File: src/rtl/spi_poll_seq_if.sv
// Bundle of the sequencer's SPI-side and result-side signals.
// Suffixes are from the sequencer's point of view: _i enters it, _o leaves it.
interface spi_poll_seq_if;
    logic        en_i;
    logic        spi_start_o;
    logic [7:0]  spi_txdata_o;
    logic [7:0]  spi_rxdata1_i;
    logic [7:0]  spi_rxdata2_i;
    logic [15:0] res_data_o;
    logic [1:0]  res_ch_o;
    logic        res_valid_o;
    logic        res_ready_i;
    logic        overrun_o;
    logic        clr_ovr_i;
    logic        busy_o;

    // Sequencer side.
    modport master (
        input  en_i,
        input  spi_rxdata1_i,
        input  spi_rxdata2_i,
        input  res_ready_i,
        input  clr_ovr_i,
        output spi_start_o,
        output spi_txdata_o,
        output res_data_o,
        output res_ch_o,
        output res_valid_o,
        output overrun_o,
        output busy_o
    );

    // Controller / SPI-engine side.
    modport slave (
        output en_i,
        output spi_rxdata1_i,
        output spi_rxdata2_i,
        output res_ready_i,
        output clr_ovr_i,
        input  spi_start_o,
        input  spi_txdata_o,
        input  res_data_o,
        input  res_ch_o,
        input  res_valid_o,
        input  overrun_o,
        input  busy_o
    );
endinterface

File: src/rtl/spi_poll_seq.sv
// Round-robin command sequencer for the spi_msb master: pulses START, times the
// transfer with a cycle counter, then queues the two-byte reply in a 2-entry FIFO.
module spi_poll_seq #(
    parameter int unsigned NCH          = 4,
    parameter logic [7:0]  CMD_BASE     = 8'h54,
    parameter int unsigned START_CYCLES = 5,
    parameter int unsigned XFER_CYCLES  = 6100,
    parameter int unsigned GAP_CYCLES   = 1000
) (
    input  logic           clk_i,
    input  logic           rst_i,
    spi_poll_seq_if.master bus
);
    localparam logic [15:0] START_LAST = 16'(START_CYCLES - 1);
    localparam logic [15:0] XFER_LAST  = 16'(XFER_CYCLES - 1);
    localparam logic [15:0] GAP_LAST   = 16'(GAP_CYCLES - 1);
    localparam logic [1:0]  CH_LAST    = 2'(NCH - 1);
    localparam int unsigned DEPTH      = 2;
    localparam logic [1:0]  DEPTH_C    = 2'(DEPTH);

    typedef enum logic [2:0] {
        ST_IDLE,
        ST_START,
        ST_WAIT,
        ST_CAPTURE,
        ST_GAP
    } state_e;

    state_e      state_q, state_d;
    logic [15:0] cnt_q, cnt_d;
    logic [1:0]  ch_q, ch_d;
    logic [7:0]  txdata_q, txdata_d;
    logic        push;

    // ------------------------------------------------------------------
    // Transaction sequencer
    // ------------------------------------------------------------------
    always_ff @(posedge clk_i) begin
        if (rst_i) begin
            state_q  <= ST_IDLE;
            cnt_q    <= '0;
            ch_q     <= '0;
            txdata_q <= '0;
        end else begin
            state_q  <= state_d;
            cnt_q    <= cnt_d;
            ch_q     <= ch_d;
            txdata_q <= txdata_d;
        end
    end

    // cnt_q counts from the first START cycle through WAIT, so the transfer
    // time is measured from the start of the pulse, not from its end.
    always_comb begin
        state_d  = state_q;
        cnt_d    = cnt_q;
        ch_d     = ch_q;
        txdata_d = txdata_q;
        push     = 1'b0;
        unique case (state_q)
            ST_IDLE: begin
                if (bus.en_i) begin
                    state_d  = ST_START;
                    cnt_d    = '0;
                    txdata_d = CMD_BASE + {6'd0, ch_q};
                end
            end
            ST_START: begin
                cnt_d = cnt_q + 16'd1;
                if (cnt_q >= START_LAST) begin
                    state_d = ST_WAIT;
                end
            end
            ST_WAIT: begin
                cnt_d = cnt_q + 16'd1;
                if (cnt_q >= XFER_LAST) begin
                    state_d = ST_CAPTURE;
                end
            end
            ST_CAPTURE: begin
                push    = 1'b1;
                ch_d    = (ch_q == CH_LAST) ? 2'd0 : ch_q + 2'd1;
                cnt_d   = '0;
                state_d = ST_GAP;
            end
            ST_GAP: begin
                cnt_d = cnt_q + 16'd1;
                if (cnt_q >= GAP_LAST) begin
                    cnt_d = '0;
                    if (bus.en_i) begin
                        state_d  = ST_START;
                        txdata_d = CMD_BASE + {6'd0, ch_q};
                    end else begin
                        state_d = ST_IDLE;
                    end
                end
            end
            default: begin
                state_d = ST_IDLE;
                cnt_d   = '0;
            end
        endcase
    end

    // ------------------------------------------------------------------
    // Result FIFO: slot 0 is always the head, so outputs need no read mux.
    // ------------------------------------------------------------------
    logic [17:0] mem_q [DEPTH];
    logic [17:0] mem_d [DEPTH];
    logic [1:0]  count_q, count_d;
    logic        ovr_q, ovr_d;
    logic        pop;
    logic        push_ok;
    logic        ovr_set;
    logic [1:0]  wr_idx;
    logic [17:0] wr_entry;

    assign pop      = (count_q != 2'd0) && bus.res_ready_i;
    assign push_ok  = push && ((count_q < DEPTH_C) || pop);
    assign ovr_set  = push && (count_q == DEPTH_C) && !pop;
    assign wr_idx   = count_q - {1'b0, pop};
    assign wr_entry = {bus.spi_rxdata1_i, bus.spi_rxdata2_i, ch_q};

    // Each slot either takes the new entry, shifts down on a pop, or holds.
    genvar gi;
    for (gi = 0; gi < DEPTH; gi++) begin : g_slot
        logic [17:0] shifted;
        if (gi < DEPTH - 1) begin : g_shift
            assign shifted = mem_q[gi + 1];
        end else begin : g_last
            assign shifted = mem_q[gi];
        end
        assign mem_d[gi] = (push_ok && (wr_idx == 2'(gi))) ? wr_entry :
                           (pop ? shifted : mem_q[gi]);
    end

    always_comb begin
        count_d = count_q;
        if (push_ok && !pop) begin
            count_d = count_q + 2'd1;
        end else if (pop && !push_ok) begin
            count_d = count_q - 2'd1;
        end
    end

    // A fresh overrun outranks a clear arriving in the same cycle.
    assign ovr_d = ovr_set ? 1'b1 : (bus.clr_ovr_i ? 1'b0 : ovr_q);

    always_ff @(posedge clk_i) begin
        if (rst_i) begin
            for (int i = 0; i < DEPTH; i++) begin
                mem_q[i] <= '0;
            end
            count_q <= '0;
            ovr_q   <= 1'b0;
        end else begin
            mem_q   <= mem_d;
            count_q <= count_d;
            ovr_q   <= ovr_d;
        end
    end

    // ------------------------------------------------------------------
    // Outputs
    // ------------------------------------------------------------------
    assign bus.spi_start_o  = (state_q == ST_START);
    assign bus.spi_txdata_o = txdata_q;
    assign bus.res_data_o   = mem_q[0][17:2];
    assign bus.res_ch_o     = mem_q[0][1:0];
    assign bus.res_valid_o  = (count_q != 2'd0);
    assign bus.overrun_o    = ovr_q;
    assign bus.busy_o       = (state_q != ST_IDLE);
endmodule
File: src/flat_wrapper.sv
// flat-port wrapper written by rule: the top's interface ports become plain ports
module spi_poll_seq_flat 
#(
    parameter int unsigned NCH          = 4,
    parameter logic [7:0]  CMD_BASE     = 8'h54,
    parameter int unsigned START_CYCLES = 5,
    parameter int unsigned XFER_CYCLES  = 6100,
    parameter int unsigned GAP_CYCLES   = 1000
)
  (clk_i, rst_i, bus_en_i, bus_spi_rxdata1_i, bus_spi_rxdata2_i, bus_res_ready_i, bus_clr_ovr_i, bus_spi_start_o, bus_spi_txdata_o, bus_res_data_o, bus_res_ch_o, bus_res_valid_o, bus_overrun_o, bus_busy_o);
  spi_poll_seq_if bus_i ();
  input  logic clk_i;
  input  logic rst_i;
  input wire logic [$bits(bus_i.en_i)-1:0] bus_en_i;
  input wire logic [$bits(bus_i.spi_rxdata1_i)-1:0] bus_spi_rxdata1_i;
  input wire logic [$bits(bus_i.spi_rxdata2_i)-1:0] bus_spi_rxdata2_i;
  input wire logic [$bits(bus_i.res_ready_i)-1:0] bus_res_ready_i;
  input wire logic [$bits(bus_i.clr_ovr_i)-1:0] bus_clr_ovr_i;
  output wire logic [$bits(bus_i.spi_start_o)-1:0] bus_spi_start_o;
  output wire logic [$bits(bus_i.spi_txdata_o)-1:0] bus_spi_txdata_o;
  output wire logic [$bits(bus_i.res_data_o)-1:0] bus_res_data_o;
  output wire logic [$bits(bus_i.res_ch_o)-1:0] bus_res_ch_o;
  output wire logic [$bits(bus_i.res_valid_o)-1:0] bus_res_valid_o;
  output wire logic [$bits(bus_i.overrun_o)-1:0] bus_overrun_o;
  output wire logic [$bits(bus_i.busy_o)-1:0] bus_busy_o;
  assign bus_i.en_i = bus_en_i;
  assign bus_i.spi_rxdata1_i = bus_spi_rxdata1_i;
  assign bus_i.spi_rxdata2_i = bus_spi_rxdata2_i;
  assign bus_i.res_ready_i = bus_res_ready_i;
  assign bus_i.clr_ovr_i = bus_clr_ovr_i;
  assign bus_spi_start_o = bus_i.spi_start_o;
  assign bus_spi_txdata_o = bus_i.spi_txdata_o;
  assign bus_res_data_o = bus_i.res_data_o;
  assign bus_res_ch_o = bus_i.res_ch_o;
  assign bus_res_valid_o = bus_i.res_valid_o;
  assign bus_overrun_o = bus_i.overrun_o;
  assign bus_busy_o = bus_i.busy_o;
  spi_poll_seq #(.NCH(NCH), .CMD_BASE(CMD_BASE), .START_CYCLES(START_CYCLES), .XFER_CYCLES(XFER_CYCLES), .GAP_CYCLES(GAP_CYCLES)) u_core (.clk_i(clk_i), .rst_i(rst_i), .bus(bus_i));
endmodule
File: config.mk
export PLATFORM = asap7
export DESIGN_NAME = spi_poll_seq_flat
export DESIGN_NICKNAME = d
export VERILOG_FILES = /design/src/rtl/spi_poll_seq_if.sv /design/src/rtl/spi_poll_seq.sv /design/src/flat_wrapper.sv
export SDC_FILE = /design/constraint.sdc
export NUM_CORES = 1
export LEC_CHECK = 0
export BUFFER_PORTS_ARGS = -buffer_cell BUFx4_ASAP7_75t_R
export CAP_MARGIN = 5
export CORE_ASPECT_RATIO = 1.4
export CORE_UTILIZATION = 24
export CORNER = BC
export CTS_CLUSTER_DIAMETER = 25
export DETAILED_ROUTE_END_ITERATION = 6
export PLACE_DENSITY = 0.44
export SLEW_MARGIN = 15
export SYNTH_ARGS = -nofsm -noshare
export SYNTH_HDL_FRONTEND = slang
export SYNTH_SLANG_ARGS = --single-unit
File: constraint.sdc
# times in ps, capacitances in fF
create_clock -name clk_i -period 250 [get_ports clk_i]
set_input_delay 50 -clock clk_i [delete_from_list [all_inputs] [get_ports clk_i]]
set_output_delay 50 -clock clk_i [all_outputs]
set_load 0.5 [all_outputs]
==> metrics, run 1 <==
worst vdd rail ir drop 3.87 mV; final setup fails 0; share of flip-flops with an asynchronous set or reset 0; Int Pwr 827 uW; Resize count post-CTS 0; share of power burned in registers 0.411; Fin. Hold Viols 0; Initial Utilization 0.246; aggregate routed wire length 933 um; number of rows in the core area 60; share of post-route cells with drive strength above 1 0.381; top_reg_cell synth DFFHQNx1_ASAP7_75t_R; outcome finished, final reports clean; vias after detailed routing 3,128; layout-stage area growth over the synthesis result 19.0%; type of element capturing the critical path output pin; clock-pin slew of the registers on the worst-case setup and hold paths 16 ps; core area 190 um^2; pwr/cell area 20,300 nW/um^2; count of placed standard cells in the final layout, fillers left out 527; data arrival time at the worst-slack endpoint 179 ps; leakage 36.5 nW; largest driver fanout on the critical path 19; hold crit path type in2reg; first-pass GRT wire length 1.50 mm; detailed-routing iteration count for the pre-antenna-repair pass 2; Post-layout nets 424; nature of the critical path startpoint flip-flop; DIE HEIGHT 18.5 um; leading cell types by total area after synthesis DFFHQNx1_ASAP7_75t_R, NAND2x1_ASAP7_75t_R, OA211x2_ASAP7_75t_R, AND3x1_ASAP7_75t_R, AOI21x1_ASAP7_75t_R; final worst-path cycle share 0.915; Critical Path RT 200 ps; total gr overflow 0; Slew headroom 0.780; worst setup slack after placement 37.8 ps; post-detailed-placement cell area 53.3 um^2; clock sink count 63; number of global-route vias before repair 2,984; power share of the clock group 0.331; placed cell count 512; number of H-tree branching levels 3; cell at the root of the clock tree BUFx4_ASAP7_75t_R; final clock skew 2.52 ps; CTS Buffer Depth 2; unrepaired setup endpoints after global routing false; per-instance average area after synthesis 0.129 um^2; Cell Area, Synth 46.7 um^2; total inserted antenna cells 0; Top-Level Pins 51; Synth warnings 1; detailed placement HPWL 680 um; Routed WL per cell 1.77 um; total clock buffers created by CTS 9; Final Wtd Congestion 0.511; accumulated negative setup slack 0 ps; setup slack of the critical path after layout 21.2 ps; DRC violations left 0; number of instances in the synthesized netlist 361; power share of the combinational group 0.259; post-synthesis cell type count 38; Tightest Pin Transition 70.3 ps; I/O Buffers 47; sequential element share of the synthesized area 0.393; number of hold-repair buffers added at the cts stage 0; later-pin clock latency in the skew report 46 ps; combined global-route utilization of all metal layers 0.0466; CTS tree built; setup fix buffers added after clock tree synthesis 0; Power Total 1.13 mW; ratio of routed vias to standard cells 5.94; max-cap violations 0; number of flip-flops and latches in the synthesized netlist 63; violation count after the first detailed-routing iteration 55; area share of the leading cell type in the synthesized netlist 0.393; total non-filler cell area in the finished layout 55.5 um^2; total net switching power 301 uW; Die X 13.8 um; type of the worst setup path reg2out; remaining number of nets flagged by the antenna check after routing 0; pin count of the biggest net entering global routing 26; Yosys top cell by area DFFHQNx1_ASAP7_75t_R; area of the die 255 um^2; pins over their slew limit 0; final critical path time including I/O delays and setup 229 ps; switching part of the total 0.267; upper clock frequency limit 4.37 GHz
-- cell usage after synthesis (2+ instances only) --
library cell / n
OR4x1_ASAP7_75t_R: 3
OAI21x1_ASAP7_75t_R: 7
OR2x2_ASAP7_75t_R: 17
BUFx3_ASAP7_75t_R: 6
OA211x2_ASAP7_75t_R: 23
BUFx6f_ASAP7_75t_R: 4
AND5x1_ASAP7_75t_R: 3
BUFx2_ASAP7_75t_R: 14
OR5x1_ASAP7_75t_R: 4
BUFx4f_ASAP7_75t_R: 2
INVx1_ASAP7_75t_R: 35
AND2x2_ASAP7_75t_R: 14
OR3x1_ASAP7_75t_R: 9
OA21x2_ASAP7_75t_R: 8
XOR2x2_ASAP7_75t_R: 5
AO21x1_ASAP7_75t_R: 23
XNOR2x2_ASAP7_75t_R: 2
AND3x1_ASAP7_75t_R: 30
NOR2x1_ASAP7_75t_R: 3
DFFHQNx1_ASAP7_75t_R: 63
NAND2x1_ASAP7_75t_R: 44
AND3x2_ASAP7_75t_R: 6
AOI211x1_ASAP7_75t_R: 4
AOI21x1_ASAP7_75t_R: 18
-- worst max-delay path, cell delays in order (launching register included) --
cell,delay (ps)
DFFHQNx1_ASAP7_75t_R,56
NAND2x1_ASAP7_75t_R,20
BUFx3_ASAP7_75t_R,29
BUFx4_ASAP7_75t_R,25
-- layout make-up --
type,count,area [um^2]
Fill cell,881,134
Multi-Input combinational cell,235,24.1
Sequential cell,63,18.4
Timing Repair Buffer,56,5.64
Tap cell,120,3.50
Clock buffer,15,2.25
Inverter,35,1.53
Tie cell,3,0.131
-- cell usage in the layout (no fill, tap or decap), types with 2 or more instances in the layout --
cell type,n
OR3x1_ASAP7_75t_R,9
DFFHQNx1_ASAP7_75t_R,63
TIELOx1_ASAP7_75t_R,3
OR4x1_ASAP7_75t_R,3
INVx1_ASAP7_75t_R,35
OAI21x1_ASAP7_75t_R,7
BUFx12_ASAP7_75t_R,3
AOI21x1_ASAP7_75t_R,18
OR2x2_ASAP7_75t_R,17
XOR2x2_ASAP7_75t_R,5
OR5x1_ASAP7_75t_R,4
AOI211x1_ASAP7_75t_R,4
NOR2x1_ASAP7_75t_R,3
AO21x1_ASAP7_75t_R,23
OA21x2_ASAP7_75t_R,8
AND3x2_ASAP7_75t_R,6
BUFx3_ASAP7_75t_R,8
BUFx4_ASAP7_75t_R,56
AND2x2_ASAP7_75t_R,14
OA211x2_ASAP7_75t_R,23
XNOR2x2_ASAP7_75t_R,2
AND3x1_ASAP7_75t_R,30
AND5x1_ASAP7_75t_R,3
NAND2x1_ASAP7_75t_R,44
-- flip-flops by register name (all words and copies together), names as in the netlist, 2 cells and up --
register / flops
u_core.bus.res_data_o: 16
u_core.bus.spi_txdata_o: 3
u_core.state_q: 3
u_core.ch_q: 2
u_core.count_q: 2
u_core.cnt_q: 16
u_core.bus.res_ch_o: 2
u_core.g_slot.shifted: 18
-- through the flow --
step / util / hold WS, ps
after detailed placement: 0.281 / 37.4
after CTS: 0.293 / 22.3
after global placement: 0.281 / 37.0
after floorplan: - / 35.4
after global routing: 0.293 / 20.3
final: 0.293 / 24.3
-- power by group through the flow --
| stage | registers (mW) | logic (mW) | clock network, mW |
|---|---|---|---|
| 3_3_place_gp | 0.477 | 0.295 | 0 |
| 2_1_floorplan | 0.467 | 0.232 | 0 |
| 3_5_place_dp | 0.477 | 0.295 | 0 |
| 6_report | 0.463 | 0.292 | 0.373 |
| 4_1_cts | 0.463 | 0.296 | 0.380 |
| 5_1_grt | 0.465 | 0.308 | 0.393 |
-- cells by family after synthesis --
logic type	count (synthesis)	synth area share
flip-flops	63	0.393
AND/OR/NAND/NOR	140	0.278
buffers and inverters	62	0.0890
other	1	0.000937
AO/OA/AOI/OAI	87	0.210
XOR/XNOR	8	0.0278
-- worst paths after layout --
| kind | start | endpoint | slack [ps] | depth (start not counted) |
|---|---|---|---|---|
| worst max-delay path | u_core.count_q[1]$_SDFFE_PP0P_ | bus_res_valid_o | 21 | 3 |
| worst min-delay path | bus_spi_rxdata2_i[1] | u_core.bus.res_data_o[1]$_SDFFE_PP0P_ | 24 | 3 |
| worst max register to register | u_core.state_q[1]$_SDFFE_PP0P_ | u_core.bus.res_data_o[9]$_SDFFE_PP0P_ | 43 | 6 |
| worst min register to register | u_core.bus.spi_txdata_o[4]$_SDFFE_PP0P_ | u_core.bus.spi_txdata_o[4]$_SDFFE_PP0P_ | 37 | 1 |
-- routing by layer --
layer / up-vias / global-route usage / routed length (um)
M3: 107 / 0.0917 / 456
M1: 1295 / - / -
M2: 1691 / 0.102 / 399
M7: - / 0 / 0
M5: 0 / 0.0204 / 34
M6: 0 / 0 / 0
M4: 35 / 0.0145 / 42
No activity file was read; power rests on OpenSTA's default activity.
==> run 2, diff against run 1 <==
Settings changed: CORE_ASPECT_RATIO 1.4 to 0.75.
==> run 2 against run 1 <==
  * First-iteration DRC count increased by 13%
  * Global-route usage about the same
  * Combinational power about the same
  * Fmax decreased by 3.6%
  * Critical path depth unchanged
  * Die area about the same
  * Register-to-register slack about the same
  * Design area decreased by 1.3%
  * Worst hold slack improved by 0.054 ps
  * Critical endpoint unchanged
  * Largest power group unchanged
==> metrics, run 2 (synthesized netlist as in run 1, its figures left out) <==
outcome finished, final reports clean; Resize count post-CTS 0 (unchanged); vias after detailed routing 3,155 (+0.86%); CTS tree built; most frequent cells in the layout DFFHQNx1_ASAP7_75t_R, BUFx4_ASAP7_75t_R, NAND2x1_ASAP7_75t_R; pwr/cell area 20,600 nW/um^2 (+1.6%); number of H-tree branching levels 3 (unchanged); Post-layout nets 425 (+0.24%); Critical Path RT 200 ps (about the same); detailed placement HPWL 661 um (-2.8%); cell at the root of the clock tree BUFx4_ASAP7_75t_R; data arrival time at the worst-slack endpoint 187 ps (+9 ps); leading cell type in the layout, fill and taps excluded DFFHQNx1_ASAP7_75t_R; Slew headroom 0.765 (-0.0150); worst setup slack after placement 35.4 ps (-2.45 ps); Initial Utilization 0.245 (-0.000903); critical register-to-register path startpoint u_core.state_q[1]$_SDFFE_PP0P_; clock sink count 63 (unchanged); combined global-route utilization of all metal layers 0.0465 (-0.0000912); final worst-path cycle share 0.949 (+0.0343); pin count of the biggest net entering global routing 37 (+42%); later-pin clock latency in the skew report 47 ps (about the same); worst vdd rail ir drop 4.48 mV (+16%); Tightest Pin Transition 75.2 ps (+4.81 ps); final setup fails 0 (unchanged); Die X 18.1 um (+31%); number of global-route vias before repair 2,992 (+0.27%); DIE HEIGHT 14.1 um (-24%); first-pass GRT wire length 1.48 mm (-1.0%); DRC violations left 0 (unchanged); final critical path time including I/O delays and setup 237 ps (+8.57 ps); hold crit path type in2reg; CTS Buffer Depth 2 (unchanged); unrepaired setup endpoints after global routing false; nature of the critical path startpoint flip-flop; number of hold-repair buffers added at the cts stage 0 (unchanged); core area 191 um^2 (+0.37%); Routed WL per cell 1.88 um (+6.2%); layout-stage area growth over the synthesis result 17.4%; violation count after the first detailed-routing iteration 62 (+13%); total clock buffers created by CTS 9 (unchanged); area of the die 255 um^2 (about the same); ratio of routed vias to standard cells 6.36 (+7.2%); Hold EP u_core.bus.res_data_o[1]$_SDFFE_PP0P_; clock-pin slew of the registers on the worst-case setup and hold paths 17 ps (about the same); Final Wtd Congestion 0.509 (-0.45%); detailed-routing iteration count for the pre-antenna-repair pass 4 (+2); Top-Level Pins 51 (unchanged); hold-critical path depth 3 (unchanged); total gr overflow 0 (unchanged); pins over their slew limit 0 (unchanged); I/O Buffers 47 (unchanged); launch instance of the worst min-delay path bus_spi_rxdata2_i[1]; layout filler cell count 864 (-1.9%); upper clock frequency limit 4.21 GHz (-3.6%); accumulated negative setup slack 0 ps (unchanged); minimum setup slack among reg-to-reg paths 44 ps (about the same); share of post-route cells with drive strength above 1 0.382 (+0.00152); setup slack of the critical path after layout 12.7 ps (-8.57 ps); largest driver fanout on the critical path 10 (-9); Fin. Hold Viols 0 (unchanged); remaining number of nets flagged by the antenna check after routing 0 (unchanged); final clock skew 3.11 ps (+0.593 ps); number of rows in the core area 44 (-27%); total inserted antenna cells 0 (unchanged); max-cap violations 0 (unchanged); aggregate routed wire length 933 um (unchanged); number of cells traversed by the worst register-to-register path 6 (unchanged); max reg flops 18 (unchanged); setup fix buffers added after clock tree synthesis 0 (unchanged); leakage 36.9 nW (+1.1%); type of element capturing the critical path output pin; type of the worst setup path reg2out; worst r2r dst u_core.bus.res_data_o[15]$_SDFFE_PP0P_
-- run 2: cell types whose count changed in the layout (fill, tap and decap cells not counted) --
cell	change
BUFx3_ASAP7_75t_R	-1
BUFx6f_ASAP7_75t_R	+2
-- run 2: worst max-delay path: stages, from the launching register on --
cell                  delay [ps]
DFFHQNx1_ASAP7_75t_R          56
NAND2x1_ASAP7_75t_R           34
BUFx3_ASAP7_75t_R             27
BUFx4_ASAP7_75t_R             21
-- run 2: how the worst max path moves through the flow --
stage	from	to	slack, ps	depth (start not counted)
floorplan	u_core.cnt_q[13]$_SDFFE_PP0P_	u_core.cnt_q[1]$_SDFFE_PP0P_	59	5
global placement	bus_res_ready_i	u_core.g_slot[0].shifted[15]$_SDFFE_PP0P_	38	7
detailed placement	bus_res_ready_i	u_core.g_slot[0].shifted[16]$_SDFFE_PP0P_	35	7
CTS	u_core.count_q[1]$_SDFFE_PP0P_	bus_res_valid_o	10	3
global route	u_core.count_q[1]$_SDFFE_PP0P_	bus_res_valid_o	2	3
finish	u_core.count_q[1]$_SDFFE_PP0P_	bus_res_valid_o	13	3
-- run 2: through the flow --
| step | instance area [um^2] | hold slack, ps | power (mW) | instances | util |
|---|---|---|---|---|---|
| after floorplan | 46.8 | 35.4 | 0.699 | 363 | - |
| after global placement | 52.6 | 37.1 | 0.773 | 481 | 0.276 |
| after detailed placement | 52.6 | 37.8 | 0.772 | 481 | 0.276 |
| after CTS | 54.8 | 21.8 | 1.14 | 496 | 0.288 |
| after global routing | 54.8 | 20.9 | 1.17 | 496 | 0.288 |
| final | 54.8 | 24.3 | 1.13 | 496 | 0.288 |
-- run 2: per-layer routing --
layer / vias up / global-route usage / wire (um)
M1: 1298 / - / -
M2: 1696 / 0.114 / 437
M3: 123 / 0.0788 / 408
M4: 38 / 0.0193 / 57
M5: 0 / 0.0179 / 30
M6: 0 / 0 / 0
M7: - / 0 / 0
-- run 2: area by class of cell --
class	instances	area, um^2	area share
tie	3	0.131	0.00239
multi-input combinational	235	24.1	0.440
inverter	35	1.53	0.0279
timing repair buffer	57	5.85	0.107
tap	88	2.57	0.0468
clock buffer	15	2.25	0.0410
sequential	63	18.4	0.335
-- run 2: report_power, final --
group	total (mW)	switching, mW	internal (mW)
Combinational	0.294	0.131	0.163
Sequential	0.462	0.0316	0.430
Clock	0.374	0.141	0.234
Total	1.13	0.303	0.827
==> run 3, diff against run 2 <==
Clock period 250 ps to 260 ps, I/O delays scaled along.
==> run 3 against run 2 <==
  * Sequential share of layout area rose by 0.35 points
  * Worst hold slack improved by 1.9 ps
  * Critical endpoint unchanged
  * Largest power group unchanged
  * Highest routed layer unchanged
  * Final cell count did not move
  * Core utilization fell by 0.30 points
  * Clock power fell by 18%
  * First-iteration DRC count rose by 35%
==> metrics, run 3 (synthesized netlist as in run 1, its figures left out) <==
Initial Utilization 0.245 (unchanged); pins over their slew limit 0 (unchanged); Tightest Pin Transition 73.3 ps (-1.89 ps); Fin. Hold Viols 0 (unchanged); max-cap violations 0 (unchanged); Slew headroom 0.771 (+0.00590); final critical path time including I/O delays and setup 234 ps; number of H-tree branching levels 3 (unchanged); fraction of the core area covered by cells at the end of the flow 0.285 (-0.00298); type of element capturing the critical path output pin; Final Wtd Congestion 0.510 (+0.26%); first-pass GRT wire length 1.50 mm (+0.81%); WL M2 436 um (-0.23%); number of global-route vias before repair 3,089 (+3.2%); ratio of routed vias to standard cells 6.49 (+2.0%); total inserted antenna cells 0 (unchanged); total clock buffers created by CTS 9 (unchanged); number of rows in the core area 44 (unchanged); pwr/cell area 19,000 nW/um^2 (-7.7%); Die X 18.1 um (unchanged); accumulated negative setup slack 0 ps (unchanged); clock sink count 63 (unchanged); worst vdd rail ir drop 5.21 mV (+16%); share of post-route cells with drive strength above 1 0.382 (unchanged); most frequent cells in the layout DFFHQNx1_ASAP7_75t_R, BUFx4_ASAP7_75t_R, NAND2x1_ASAP7_75t_R; setup slack of the critical path after layout 26.4 ps (+13.7 ps); type of the worst setup path reg2out; power share of the clock group 0.295 (-0.036); detailed-routing iteration count for the pre-antenna-repair pass 4 (unchanged); violation count after the first detailed-routing iteration 84 (+35%); share of power burned in registers 0.427 (+0.018); Worst Hold Margin 26.2 ps (+1.86 ps); switching part of the total 0.283 (+0.0149); cell at the root of the clock tree BUFx4_ASAP7_75t_R; amount of wire on M3 after detailed routing 388 um (-4.9%); max reg flops 18 (unchanged); pin count of the biggest net entering global routing 28 (-24%); Int Pwr 740 uW (-11%); critical path capture point bus_res_valid_o; minimum setup slack among reg-to-reg paths 39 ps (-5 ps); CTS tree built; outcome finished, final reports clean; Post-layout nets 424 (-0.24%); Worst path slowest cell DFFHQNx1_ASAP7_75t_R; area of the die 255 um^2 (unchanged); final worst-path cycle share 0.899; leading cell type in the layout, fill and taps excluded DFFHQNx1_ASAP7_75t_R; Routed WL per cell 1.86 um (-0.86%); largest driver fanout on the critical path 19 (+9); remaining number of nets flagged by the antenna check after routing 0 (unchanged); DRC violations left 0 (unchanged); setup fix buffers added after clock tree synthesis 0 (unchanged); clock-pin slew of the registers on the worst-case setup and hold paths 16 ps (about the same); combined global-route utilization of all metal layers 0.0467 (+0.000203); final setup fails 0 (unchanged); upper clock frequency limit 4.28 GHz; Top-Level Pins 51 (unchanged); DIE HEIGHT 14.1 um (unchanged); detailed placement HPWL 646 um (-2.3%); later-pin clock latency in the skew report 47 ps (about the same); nature of the critical path startpoint flip-flop; layout-stage area growth over the synthesis result 16.2%; number of hold-repair buffers added at the cts stage 0 (unchanged); M4 wire length 70 um (+23%); hold crit path type in2reg; worst setup slack after placement 31.4 ps (-3.99 ps); worst r2r dst u_core.bus.res_data_o[3]$_SDFFE_PP0P_; total net switching power 292 uW (-3.6%); unrepaired setup endpoints after global routing false; data arrival time at the worst-slack endpoint 182 ps (-6 ps); number of cells traversed by the worst register-to-register path 6 (unchanged); CTS Buffer Depth 2 (unchanged); core area 191 um^2 (unchanged); power share of the combinational group 0.277 (+0.017); aggregate routed wire length 925 um (-0.86%); Critical Path RT 208 ps (+8 ps); leakage 36.1 nW (-2.3%); I/O Buffers 47 (unchanged); largest incremental delay on the critical path 57 ps (about the same); critical register-to-register path startpoint u_core.state_q[0]$_SDFFE_PP0P_; series of cell instances along the critical path NAND2x1, BUFx3, BUFx4; vias after detailed routing 3,217 (+2.0%); final clock skew 2.63 ps (-0.482 ps); beginning of the critical path u_core.count_q[1]$_SDFFE_PP0P_; total gr overflow 0 (unchanged); Resize count post-CTS 0 (unchanged)
[run 3: cell types whose count changed in the layout (fill, tap and decap cells not counted)]
cell,before,now
BUFx4f_ASAP7_75t_R,1,3
BUFx6f_ASAP7_75t_R,3,1
BUFx12_ASAP7_75t_R,3,2
BUFx24_ASAP7_75t_R,1,0
BUFx3_ASAP7_75t_R,7,8
INVx3_ASAP7_75t_R,0,1
[run 3: worst max-delay path: cells and delay by family (launching register included)]
family / cells / cell delay, ps
flops: 1 / 57
buf+inv: 2 / 56
simple gates: 1 / 20
[run 3: metrics by stage]
step | cells | cell area [um^2] | total power [mW]
2_1_floorplan | 363 | 46.8 | 0.672
3_3_place_gp | 480 | 52.4 | 0.744
3_5_place_dp | 480 | 52.4 | 0.743
4_1_cts | 496 | 54.3 | 1.04
5_1_grt | 496 | 54.3 | 1.07
6_report | 496 | 54.3 | 1.03
[run 3: final cells by class]
class	count	area, um^2
tie	3	0.131
clock inverter	1	0.0729
fill	883	136
multi-input combinational	235	24.1
clock buffer	15	1.81
timing repair buffer	56	5.64
tap	88	2.57
sequential	63	18.4
inverter	35	1.53
[run 3: how the worst min path moves through the flow]
| stage | start | end | depth (start not counted) |
|---|---|---|---|
| after floorplan | u_core.bus.spi_txdata_o[4]$_SDFFE_PP0P_ | u_core.bus.spi_txdata_o[4]$_SDFFE_PP0P_ | 1 |
| after global placement | u_core.bus.spi_txdata_o[4]$_SDFFE_PP0P_ | u_core.bus.spi_txdata_o[4]$_SDFFE_PP0P_ | 1 |
| after detailed placement | u_core.bus.spi_txdata_o[4]$_SDFFE_PP0P_ | u_core.bus.spi_txdata_o[4]$_SDFFE_PP0P_ | 1 |
| after CTS | bus_spi_rxdata2_i[1] | u_core.bus.res_data_o[1]$_SDFFE_PP0P_ | 3 |
| after global routing | bus_spi_rxdata2_i[4] | u_core.bus.res_data_o[4]$_SDFFE_PP0P_ | 3 |
| final | bus_spi_rxdata2_i[4] | u_core.bus.res_data_o[4]$_SDFFE_PP0P_ | 3 |
[run 3: power groups by stage]
stage	registers (mW)	clock network (mW)	logic (mW)
final	0.441	0.305	0.286
after floorplan	0.449	0	0.223
after detailed placement	0.455	0	0.289
after global placement	0.455	0	0.289
after global routing	0.443	0.324	0.302
after CTS	0.441	0.312	0.290
[run 3: per-layer routing]
metal	track usage	share of wire	up-vias
M7	0	0	-
M6	0	0	0
M5	0.0149	0.032	0
M4	0.0238	0.076	39
M3	0.0784	0.42	150
M2	0.113	0.47	1731
M1	-	-	1297
